[config.mk]
export PLATFORM = ihp-sg13g2
export DESIGN_NAME = rr_arbiter_onehot_flat
export DESIGN_NICKNAME = d
export VERILOG_FILES = /design/src/rtl/rr_arbiter_onehot_if.sv /design/src/rtl/rr_arbiter_onehot.sv /design/src/flat_wrapper.sv
export SDC_FILE = /design/constraint.sdc
export NUM_CORES = 1
export LEC_CHECK = 0
export BUFFER_PORTS_ARGS = -buffer_cell sg13g2_buf_2
export CORE_MARGIN = 18
export CORE_UTILIZATION = 55
export CTS_BUF_LIST = sg13g2_buf_2
export DETAILED_ROUTE_END_ITERATION = 6
export PLACE_DENSITY = 0.75
export SKIP_CTS_REPAIR_TIMING = 1
export SLEW_MARGIN = 20
export SYNTH_ARGS = -nofsm -noshare
export SYNTH_HDL_FRONTEND = slang
export SYNTH_SLANG_ARGS = --single-unit
[constraint.sdc]
create_clock -name clk -period 3.95 [get_ports clk]
set_input_delay 0 -clock clk [delete_from_list [all_inputs] [get_ports clk]]
set_output_delay 0 -clock clk [all_outputs]
set_load 0.1 [all_outputs]
[src/rtl/rr_arbiter_onehot_if.sv]
// rtl/rr_arbiter_onehot_if.sv - request/grant bundle for the round-robin arbiter
//
// Purpose: groups the requester-side handshake and the one-hot grant bus.
// Signals:
//   req        N  level request lines, held by each requester until served
//   done       1  owner releases the current grant (single-cycle pulse)
//   gnt        N  registered one-hot grant, all-zero when idle
//   gntValid   1  equals |gnt
//   timeoutErr 1  single-cycle pulse when the watchdog revokes a grant
// Modports: master = requester side, slave = arbiter side.
interface rr_arbiter_onehot_if #(
  parameter int N = 8
) ();
  logic [N-1:0] req;
  logic         done;
  logic [N-1:0] gnt;
  logic         gntValid;
  logic         timeoutErr;

  modport master (
    output req,
    output done,
    input  gnt,
    input  gntValid,
    input  timeoutErr
  );

  modport slave (
    input  req,
    input  done,
    output gnt,
    output gntValid,
    output timeoutErr
  );
endinterface

[src/rtl/rr_arbiter_onehot.sv]
// rtl/rr_arbiter_onehot.sv - registered round-robin arbiter with one-hot grant and watchdog
//
// Purpose: grants one requester at a time, scanning from a rotating pointer,
// and holds the grant until done or until the watchdog expires (TIMEOUT
// cycles, 0 disables it). The last owner becomes lowest priority.
// Ports:
//   clk  1  rising-edge clock
//   rst  1  synchronous reset, active-high
//   bus  slave modport of rr_arbiter_onehot_if (req, done, gnt, gntValid, timeoutErr)
module rr_arbiter_onehot #(
  parameter int N       = 8,
  parameter int TIMEOUT = 255
) (
  input logic               clk,
  input logic               rst,
  rr_arbiter_onehot_if.slave bus
);

  localparam int PW = (N > 1) ? $clog2(N) : 1;
  localparam int CW = (TIMEOUT > 0) ? $clog2(TIMEOUT + 1) : 1;
  localparam logic [CW-1:0] CNT_LAST = CW'(TIMEOUT - 1);

  typedef enum logic {
    IDLE = 1'b0,
    BUSY = 1'b1
  } state_t;

  state_t        state_q, state_d;
  logic [PW-1:0] ptr_q, ptr_d;
  logic [PW-1:0] own_q, own_d;
  logic [CW-1:0] cnt_q, cnt_d;
  logic [N-1:0]  gnt_q, gnt_d;
  logic          terr_q, terr_d;

  logic          pick_found;
  logic [PW-1:0] pick_idx;
  logic [PW-1:0] ptr_after;
  int            scan_j;

  // First set request at or above ptr, wrapping modulo N (N may be non power of 2).
  always_comb begin
    pick_found = 1'b0;
    pick_idx   = '0;
    scan_j     = 0;
    for (int k = 0; k < N; k++) begin
      scan_j = int'(ptr_q) + k;
      if (scan_j >= N) begin
        scan_j = scan_j - N;
      end
      if (!pick_found && bus.req[PW'(scan_j)]) begin
        pick_found = 1'b1;
        pick_idx   = PW'(scan_j);
      end
    end
  end

  // The owner drops to lowest priority once released.
  assign ptr_after = (own_q == PW'(N - 1)) ? '0 : own_q + 1'b1;

  always_comb begin
    state_d = state_q;
    ptr_d   = ptr_q;
    own_d   = own_q;
    cnt_d   = cnt_q;
    gnt_d   = gnt_q;
    terr_d  = 1'b0;
    case (state_q)
      IDLE: begin
        gnt_d = '0;
        if (pick_found) begin
          state_d = BUSY;
          own_d   = pick_idx;
          cnt_d   = '0;
          gnt_d   = N'(1) << pick_idx;
        end
      end
      BUSY: begin
        // done takes priority over a simultaneous watchdog expiry.
        if (bus.done) begin
          state_d = IDLE;
          gnt_d   = '0;
          ptr_d   = ptr_after;
        end else if ((TIMEOUT != 0) && (cnt_q == CNT_LAST)) begin
          state_d = IDLE;
          gnt_d   = '0;
          ptr_d   = ptr_after;
          terr_d  = 1'b1;
        end else if (cnt_q != {CW{1'b1}}) begin
          cnt_d = cnt_q + 1'b1;
        end
      end
      default: begin
        state_d = IDLE;
        gnt_d   = '0;
      end
    endcase
  end

  always_ff @(posedge clk) begin
    if (rst) begin
      state_q <= IDLE;
      ptr_q   <= '0;
      own_q   <= '0;
      cnt_q   <= '0;
      gnt_q   <= '0;
      terr_q  <= 1'b0;
    end else begin
      state_q <= state_d;
      ptr_q   <= ptr_d;
      own_q   <= own_d;
      cnt_q   <= cnt_d;
      gnt_q   <= gnt_d;
      terr_q  <= terr_d;
    end
  end

  assign bus.gnt        = gnt_q;
  assign bus.gntValid   = |gnt_q;
  assign bus.timeoutErr = terr_q;

endmodule

[src/flat_wrapper.sv]
// flat-port wrapper written by rule: the top's interface ports become plain ports
module rr_arbiter_onehot_flat 
#(
  parameter int N       = 8,
  parameter int TIMEOUT = 255
)
  (clk, rst, bus_req, bus_done, bus_gnt, bus_gntValid, bus_timeoutErr);
  rr_arbiter_onehot_if #(.N(N)) bus_i ();
  input logic clk;
  input logic rst;
  input wire logic [$bits(bus_i.req)-1:0] bus_req;
  input wire logic [$bits(bus_i.done)-1:0] bus_done;
  output wire logic [$bits(bus_i.gnt)-1:0] bus_gnt;
  output wire logic [$bits(bus_i.gntValid)-1:0] bus_gntValid;
  output wire logic [$bits(bus_i.timeoutErr)-1:0] bus_timeoutErr;
  assign bus_i.req = bus_req;
  assign bus_i.done = bus_done;
  assign bus_gnt = bus_i.gnt;
  assign bus_gntValid = bus_i.gntValid;
  assign bus_timeoutErr = bus_i.timeoutErr;
  rr_arbiter_onehot #(.N(N), .TIMEOUT(TIMEOUT)) u_core (.clk(clk), .rst(rst), .bus(bus_i));
endmodule
# Yosys cells after proc, flatten, opt, wreduce, memory -nomap -nowiden
# Index checks and enable logic that the tools add are counted.
word_totals:
  ff_bits: 24
  output_inout_bits: 10
op_classes:
  n_addsub: 17
  order_cmp: 16
  n_eq_ne: 8
  shift: 1
  n_mux: 65
  n_bitwise: 1
  reduce_logical: 20
ops:
  columns: ["cell", "count"]
  rows:
  - ["2-to-1 mux 3 bit", 19]
  - ["2-to-1 mux 8 bit", 7]
  - ["< comparator 3 x 5 -> 1 bit (second input constant)", 8]
  - ["case mux 8 bit (2 select lines)", 2]
  - ["greater-or-equal comparator 4 bit (second input constant)", 7]
  - ["2-to-1 mux 1 bit", 28]
  - ["binary-select mux 1 bit (select 3 bit)", 8]
  - ["subtractor 3 x 1 -> 3 bit (second input constant)", 8]
  - ["adder 3 x 3 -> 4 bit (second input constant)", 4]
  - ["adder 3 x 2 -> 4 bit (second input constant)", 2]
  - ["adder 8 x 1 -> 8 bit (second input constant)", 1]
  - ["equality test 8 bit (second input constant)", 1]
  - ["!= test 8 bit (second input constant)", 1]
  - ["OR reduction 8 bit", 1]
  - ["<< shifter 1 x 3 -> 8 bit (first input constant)", 1]
  - ["logical AND 1 bit", 7]
  - ["zero test 1 bit", 7]
  - ["!= test 2 bit (second input constant)", 3]
  - ["adder 3 x 1 -> 4 bit (second input constant)", 1]
  - ["greater-or-equal comparator 3 x 4 -> 1 bit (second input constant)", 1]
  - ["AND reduction 2 bit", 2]
  - ["AND reduction 4 bit", 1]
  - ["adder 3 x 1 -> 3 bit (second input constant)", 1]
  - ["equality test 3 bit (second input constant)", 1]
  - ["6 further kinds", 6]

# Depth between registers and ports, before layout
# Gate-level depths: netlist (run 1).
logic_depth:
  depth_word: 30
  mapped_depth: 11
  mapped_depth_nobuf: 8

# Worst setup path after synthesis (run 1)
# No wires, ideal clock.
synth_timing:
  path_kind: "register to register"
  startpoint: "reg u_core.ptr_q[1]"
  endpoint: "reg u_core.gnt_q[2] (netlist: u_core.bus.gnt[2])"
  setup_time_ps: 128
  arrival_ps: 1469
  required_ps: 3822
  slack_ps: 2353
  stages_incl_launch_ff: 10
  period_less_slack_ps: 1597
  path_cell_list: "dfrbpq_1 -> buf_16 -> buf_16 -> mux2_2 -> or2_1 -> or4_1 -> a221oi_1 -> o21ai_1 -> or3_1 -> o21ai_1"
synth_between:
  elab_chain_cells: 30
synth_lines:
  columns: ["element", "line_no", "text"]
  rows:
  - ["start: declaration", "rr_arbiter_onehot.sv:29", "logic [PW-1:0] ptr_q, ptr_d;"]
  - ["start signal: assignment", "rr_arbiter_onehot.sv:109", "ptr_q <= ptr_d;"]
  - ["parallel branches: the longest is 28 deep, another holds adder 3 x 1 -> 4 bit", null, null]
  - ["2-to-1 mux 8 bit *", "rr_arbiter_onehot.sv:70", "if (pick_found) begin"]
  - ["case mux 8 bit (2 select lines) *", "rr_arbiter_onehot.sv:67", "case (state_q)"]
  - ["end signal: assignment", "rr_arbiter_onehot.sv:112", "gnt_q <= gnt_d;"]
  - ["end: declaration", "rr_arbiter_onehot.sv:32", "logic [N-1:0] gnt_q, gnt_d;"]
# Mark *: on every way between the ends. The select of a mux whose other input is x is not followed.
# A chain may end at the register's enable or synchronous reset.

# Worst setup path after layout (run 1)
layout_timing:
  startpoint: "reg u_core.ptr_q[1]"
  endpoint: "reg u_core.gnt_q[3] (netlist: u_core.bus.gnt[3])"
# Same word-level chain as after synthesis.

==> flow_metrics.env, run 1 <==
export IMPL_peakVddDrop_v=0.001384
export IMPL_pwr_share_clk_pct=11.6
export IMPL_post_route_min_period_ns=2.176
export IMPL_synth_seq_area_share_pct=29.71
export IMPL_placed_area_sq_um=4206
export IMPL_routabilityCongestion=0.4503
export IMPL_portBuffers=20
export IMPL_cts_path_max_buffers=2
export IMPL_synth_cells=270
export IMPL_cp_arrival_ns=2.25
export IMPL_grt_pass1_wl_mm=11.72
export IMPL_overflow=0
export IMPL_max_stage_delay_ns=0.26
export IMPL_num_rows=22
export IMPL_vias=2050
export IMPL_p_seq_share_pct=56.0
export IMPL_power_switching_mw=0.1819
export IMPL_fp_dieH_um=120.8
export IMPL_numClockSinks=24
export IMPL_drv_slew=0
export IMPL_final_cells=326
export IMPL_crit_path_top_delay_cell="mux2_1"
export IMPL_cp_max_fo=8
export IMPL_hp_class="in2reg"
export IMPL_core_region_area_sq_um=7025
export IMPL_multi_input_area_sq_um=2457
export IMPL_drc=0
export IMPL_insertion_delay_ns=0.20
export IMPL_taps=0
export IMPL_p_comb_share_pct=32.4
export IMPL_yosysTopAreaCell="dfrbpq_1"
export IMPL_rsz0062_at_grt="no"
export IMPL_hpwl_mm=5.897
export IMPL_first_iter_violations=120
export IMPL_drive_gt1_share_pct=9.202
export IMPL_p_per_area_nw_per_um2=147.3
export IMPL_clock_skew_ns=0.001886
export IMPL_crit_chain="buf_1 > buf_1 > mux2_1 > nor3_1 > a21oi_1 > or4_1 > a221oi_1 > o21ai_1 > or2_1 > o21ai_1"
export IMPL_status="complete, no violations"
export IMPL_crit_type="reg2reg"
export IMPL_viasPerCell=6.288
export IMPL_relSlewSlack_pct=88.38
export IMPL_wirelength_mm=7.216
export IMPL_yosys_warnings=1
export IMPL_stdcell_area_sq_um=4267
export IMPL_area_growth_pct=7.840
export IMPL_worst_slew_pin_slew_ns=0.2915
export IMPL_cts_root_buffer="buf_2"
export IMPL_max_freq_mhz=459.5
export IMPL_avgSynthCellArea_sq_um=14.66
export IMPL_worstSetupStartpointType="flip-flop"
export IMPL_die_w_um=120.8
export IMPL_hold_viol=0
export IMPL_power_leakage_nw=185.0
export IMPL_post_route_period_util_pct=55.10
export IMPL_synth_top_cell_area_share_pct=29.71
export IMPL_track_usage_pct=7.035
export IMPL_fin_nets=339
export IMPL_power_internal_mw=0.4464
export IMPL_grt_pass1_vias=2018
export IMPL_maxCapViolations=0
export IMPL_whs_ns=0.1059
export IMPL_cts_htree_levels=2
export IMPL_synth_cell_types=35
export IMPL_antenna_found_initial=0
export IMPL_synth_area_leaders="dfrbpq_1 30%, mux4_1 8.7%, mux2_1 6.0%"
export IMPL_drv_fanout=0
export IMPL_finalSetupViolCount=0
export IMPL_drtAntennaViolNets=0
export IMPL_tritoncts="built"
export IMPL_firstDrtPassIters=4
export IMPL_cts_made_buffers=5
export IMPL_grt_max_degree=9
export IMPL_synthFlopType="dfrbpq_1"
export IMPL_dieArea_sq_um=14600
export IMPL_fin_tns_setup_ns=0
export IMPL_initial_core_util_pct=56.33
export IMPL_wl_per_cell_um=22.13
export IMPL_antenna_cells=0
export IMPL_fin_total_pwr_mw=0.6284
export IMPL_ioPinCount=21
export IMPL_syn_area_sq_um=3957
export IMPL_synth_seq_cells=24
export IMPL_required_ns=4.02
export IMPL_worstSetupEndpointType="flip-flop"
export IMPL_clk_pin_slew_ns=0.07
export IMPL_placed_cells=320
export IMPL_swShare_pct=28.94
export IMPL_seq_area_sq_um=1176
export IMPL_num_fill_cells=405
-- power by group through the flow --
stage / Sequential [mW] / Combinational, mW / Clock [mW]
floorplan: 0.375 / 0.150 / 0
global placement: 0.358 / 0.198 / 0
detailed placement: 0.358 / 0.200 / 0
CTS: 0.351 / 0.201 / 0.0770
global route: 0.352 / 0.221 / 0.0863
finish: 0.352 / 0.204 / 0.0731
-- per-layer routing --
layer,GRT usage [%],routed length [um]
Metal5,0,0
Metal3,11.15,3155
Metal4,0,238
Metal2,17.76,3822
-- final timing paths --
kind | from | end | slack (ns) | cells past startpoint
setup / recovery | u_core.ptr_q[1] | u_core.bus.gnt[3] | 1.77 | 10
hold / removal | bus_done | u_core.bus.timeoutErr | 0.11 | 4
setup reg to reg | u_core.ptr_q[1] | u_core.bus.gnt[3] | 1.77 | 10
hold reg to reg | u_core.cnt_q[5] | u_core.cnt_q[5] | 0.30 | 2
-- kinds of logic after synthesis --
family / share of synthesized area (%)
AND/OR/NAND/NOR: 29.12
AO/OA/AOI/OAI: 15.13
buffers and inverters: 8.024
multiplexers: 15.64
flip-flops: 29.71
XOR/XNOR: 2.201
other: 0.1834
-- cell type report --
class                      count  share of cell area (%)
multi-input combinational    219                   57.57
clock buffer                   5                   1.063
sequential                    24                   27.55
inverter                      12                   1.531
timing repair buffer          42                   8.206
tie                           24                   4.082
-- cell usage after synthesis, types with 3 or more instances --
cell,instances
nand3b_1,3
a221oi_1,5
nor2_1,29
and2_1,11
nor4_1,6
or2_1,9
nand3_1,14
xnor2_1,4
a21oi_1,19
mux2_1,13
mux4_1,9
nor3_1,9
nand2b_1,9
nand2_1,19
dfrbpq_1,24
buf_2,7
a21o_1,9
nand4_1,5
nor2b_1,8
o21ai_1,24
inv_1,12
buf_16,3
-- metrics by stage --
stage               setup WS, ns  utilization [%]
CTS                        1.795            60.51
finish                     1.774            60.74
global route               1.598            60.74
global placement           1.841            59.87
detailed placement         1.825            59.87
floorplan                  2.353                -
-- worst max-delay path, delay by kind of cell (launching register included) --
family,cells,cell delay (ns)
flops,1,0.25
simple gates,3,0.55
mux,1,0.26
compound gates,4,0.63
buf+inv,2,0.37
-- cells in the final DEF (no fill, tap or decap) --
cell / Yosys / final
nand2_1: 19 / 19
a21o_1: 9 / 9
tiehi: 1 / 24
xor2_1: 2 / 2
nor2b_2: 1 / 1
nor2_1: 29 / 29
nand3_1: 14 / 14
dfrbpq_1: 24 / 24
and4_1: 1 / 1
a221oi_1: 5 / 5
mux2_1: 13 / 13
nor3_1: 9 / 9
buf_1: 2 / 21
a21oi_1: 19 / 19
mux4_1: 9 / 9
nor2_2: 2 / 2
o21ai_1: 24 / 24
mux2_2: 2 / 2
nand4_1: 5 / 5
or2_1: 9 / 9
nand3b_1: 3 / 3
nand2b_1: 9 / 9
nor2b_1: 8 / 8
a22oi_1: 2 / 2
xnor2_1: 4 / 4
inv_1: 12 / 12
buf_2: 7 / 25
or4_1: 1 / 1
and2_1: 11 / 11
nor4_1: 6 / 6
dlygate4sd3_1: 0 / 1
and3_1: 1 / 1
or3_1: 2 / 2
-- flip-flops by register name, summed over array words and instances (netlist names) --
register,cells
u_core.bus.gnt,8
u_core.cnt_q,8
u_core.own_q,3
u_core.ptr_q,3
u_core.bus.timeoutErr,1
u_core.state_q,1
(Power assumes the default switching activity.)
==> run 2: changes to the inputs <==
clock period = 2.2 ns   (was 3.95 ns; I/O delays follow)
==> flow_metrics.env, run 2 (synthesis gave the netlist of run 1 again) <==
export IMPL_vias=2091
export IMPL_wirelength_mm=7.472
export IMPL_final_common_cell="nor2_1"
export IMPL_status="complete, no violations"
export IMPL_antenna_cells=0
export IMPL_drc=0
export IMPL_numClockSinks=24
export IMPL_dieArea_sq_um=14600
export IMPL_portBuffers=20
export IMPL_max_stage_delay_ns=0.28
export IMPL_drive_gt1_share_pct=10.57
export IMPL_drtAntennaViolNets=0
export IMPL_p_per_area_nw_per_um2=264.0
export IMPL_fin_tns_setup_ns=0
export IMPL_overflow=0
export IMPL_post_route_min_period_ns=1.989
export IMPL_placed_cells=323
export IMPL_viasPerCell=6.317
export IMPL_relSlewSlack_pct=86.95
export IMPL_wl_metal2_mm=3.926
export IMPL_ioPinCount=21
export IMPL_hpwl_mm=6.024
export IMPL_fp_dieH_um=120.8
export IMPL_cts_root_buffer="buf_2"
export IMPL_post_route_period_util_pct=90.39
export IMPL_wl_per_cell_um=22.57
export IMPL_worstSetupEndpointType="flip-flop"
export IMPL_final_cells=331
export IMPL_cpLargestDelayFamily="simple AND/OR/NAND/NOR gates"
export IMPL_hp_class="in2reg"
export IMPL_crit_type="reg2reg"
export IMPL_crit_buf_inv=1
export IMPL_clock_skew_ns=0.006973
export IMPL_grt_pass1_wl_mm=12.43
export IMPL_max_freq_mhz=502.9
export IMPL_antenna_found_initial=0
export IMPL_routed_wl_metal3_mm=3.284
export IMPL_insertion_delay_ns=0.20
export IMPL_mostFrequentLayoutCells="29 x nor2_1, 28 x buf_2, 24 x o21ai_1, 24 x dfrbpq_1, 24 x tiehi"
export IMPL_num_fill_cells=389
export IMPL_worstSetupStartpointType="flip-flop"
export IMPL_taps=0
export IMPL_crit_path_top_delay_cell="mux4_1"
export IMPL_worst_slew_pin_slew_ns=0.3273
export IMPL_cts_htree_levels=2
export IMPL_fin_nets=344
export IMPL_seq_area_sq_um=1176
export IMPL_crit_chain="buf_1 > mux2_2 > mux4_1 > nor4_2 > nand3b_1 > and4_1 > nor2_1 > nand3_1 > o21ai_1"
export IMPL_first_iter_violations=230
export IMPL_power_leakage_nw=185.5
export IMPL_multi_input_area_sq_um=2468
export IMPL_cp_arrival_ns=2.05
export IMPL_wl_metal4_um=261
export IMPL_initial_core_util_pct=56.33
export IMPL_area_growth_pct=9.353
export IMPL_drv_fanout=0
export IMPL_core_region_area_sq_um=7025
export IMPL_drv_slew=0
export IMPL_finalSetupViolCount=0
export IMPL_cts_made_buffers=5
export IMPL_tritoncts="built"
export IMPL_grt_max_degree=9
export IMPL_maxCapViolations=0
export IMPL_peakVddDrop_v=0.001508
export IMPL_grt_pass1_vias=2118
export IMPL_track_usage_pct=7.435
export IMPL_cts_path_max_buffers=2
export IMPL_clk_pin_slew_ns=0.07
export IMPL_firstDrtPassIters=4
export IMPL_routabilityCongestion=0.4807
export IMPL_num_rows=22
export IMPL_whs_ns=0.03273
export IMPL_required_ns=2.26
export IMPL_hold_viol=0
export IMPL_cp_max_fo=7
export IMPL_die_w_um=120.8
export IMPL_rsz0062_at_grt="no"
run 2: metal layers:
metal | vias to the layer above | share of wire (%) | global-route usage, %
Metal2 | 944 | 53 | 18.91
Metal4 | 0 | 3.5 | 0
Metal1 | 1086 | - | -
Metal5 | - | 0 | 0
Metal3 | 61 | 44 | 11.67
run 2: path summary, 6_finish.rpt:
path | from | endpoint | slack (ns) | depth (start not counted)
max | u_core.ptr_q[1] | u_core.bus.gnt[1] | 0.21 | 9
min | rst | u_core.bus.timeoutErr | 0.03 | 3
max reg2reg | u_core.ptr_q[1] | u_core.bus.gnt[1] | 0.21 | 9
min reg2reg | u_core.cnt_q[5] | u_core.cnt_q[5] | 0.30 | 2
run 2: worst reg2reg max path: stages (launching register included):
cell and delay, ns:
dfrbpq_1 0.26, buf_1 0.15, mux2_2 0.26, mux4_1 0.28, nor4_2 0.18, nand3b_1 0.17, and4_1 0.15, nor2_1 0.13
nand3_1 0.15, o21ai_1 0.12
run 2: metrics by stage:
stage | power, mW | cell area (sq um) | setup WS, ns | util, %
finish | 1.142 | 4327 | 0.2115 | 61.60
global route | 1.200 | 4327 | 0.02535 | 61.60
CTS | 1.140 | 4293 | 0.1424 | 61.11
detailed placement | 1.010 | 4248 | 0.1831 | 60.46
global placement | 1.005 | 4248 | 0.2105 | 60.46
floorplan | 0.9435 | 4124 | 0.6031 | -
run 2: area by class of cell:
cell class                      count  area share [%]
Tie cell                           24           4.025
Inverter                           12           1.509
Multi-Input combinational cell    219           57.02
Clock buffer                        5           1.048
Timing Repair Buffer               47           9.224
Sequential cell                    24           27.17
run 2: power breakdown:
part           total (mW)  internal [mW]  switching, mW
combinational       0.376          0.144          0.231
clock               0.134         0.0456         0.0883
sequential          0.632          0.617         0.0158
total                1.14          0.807          0.335
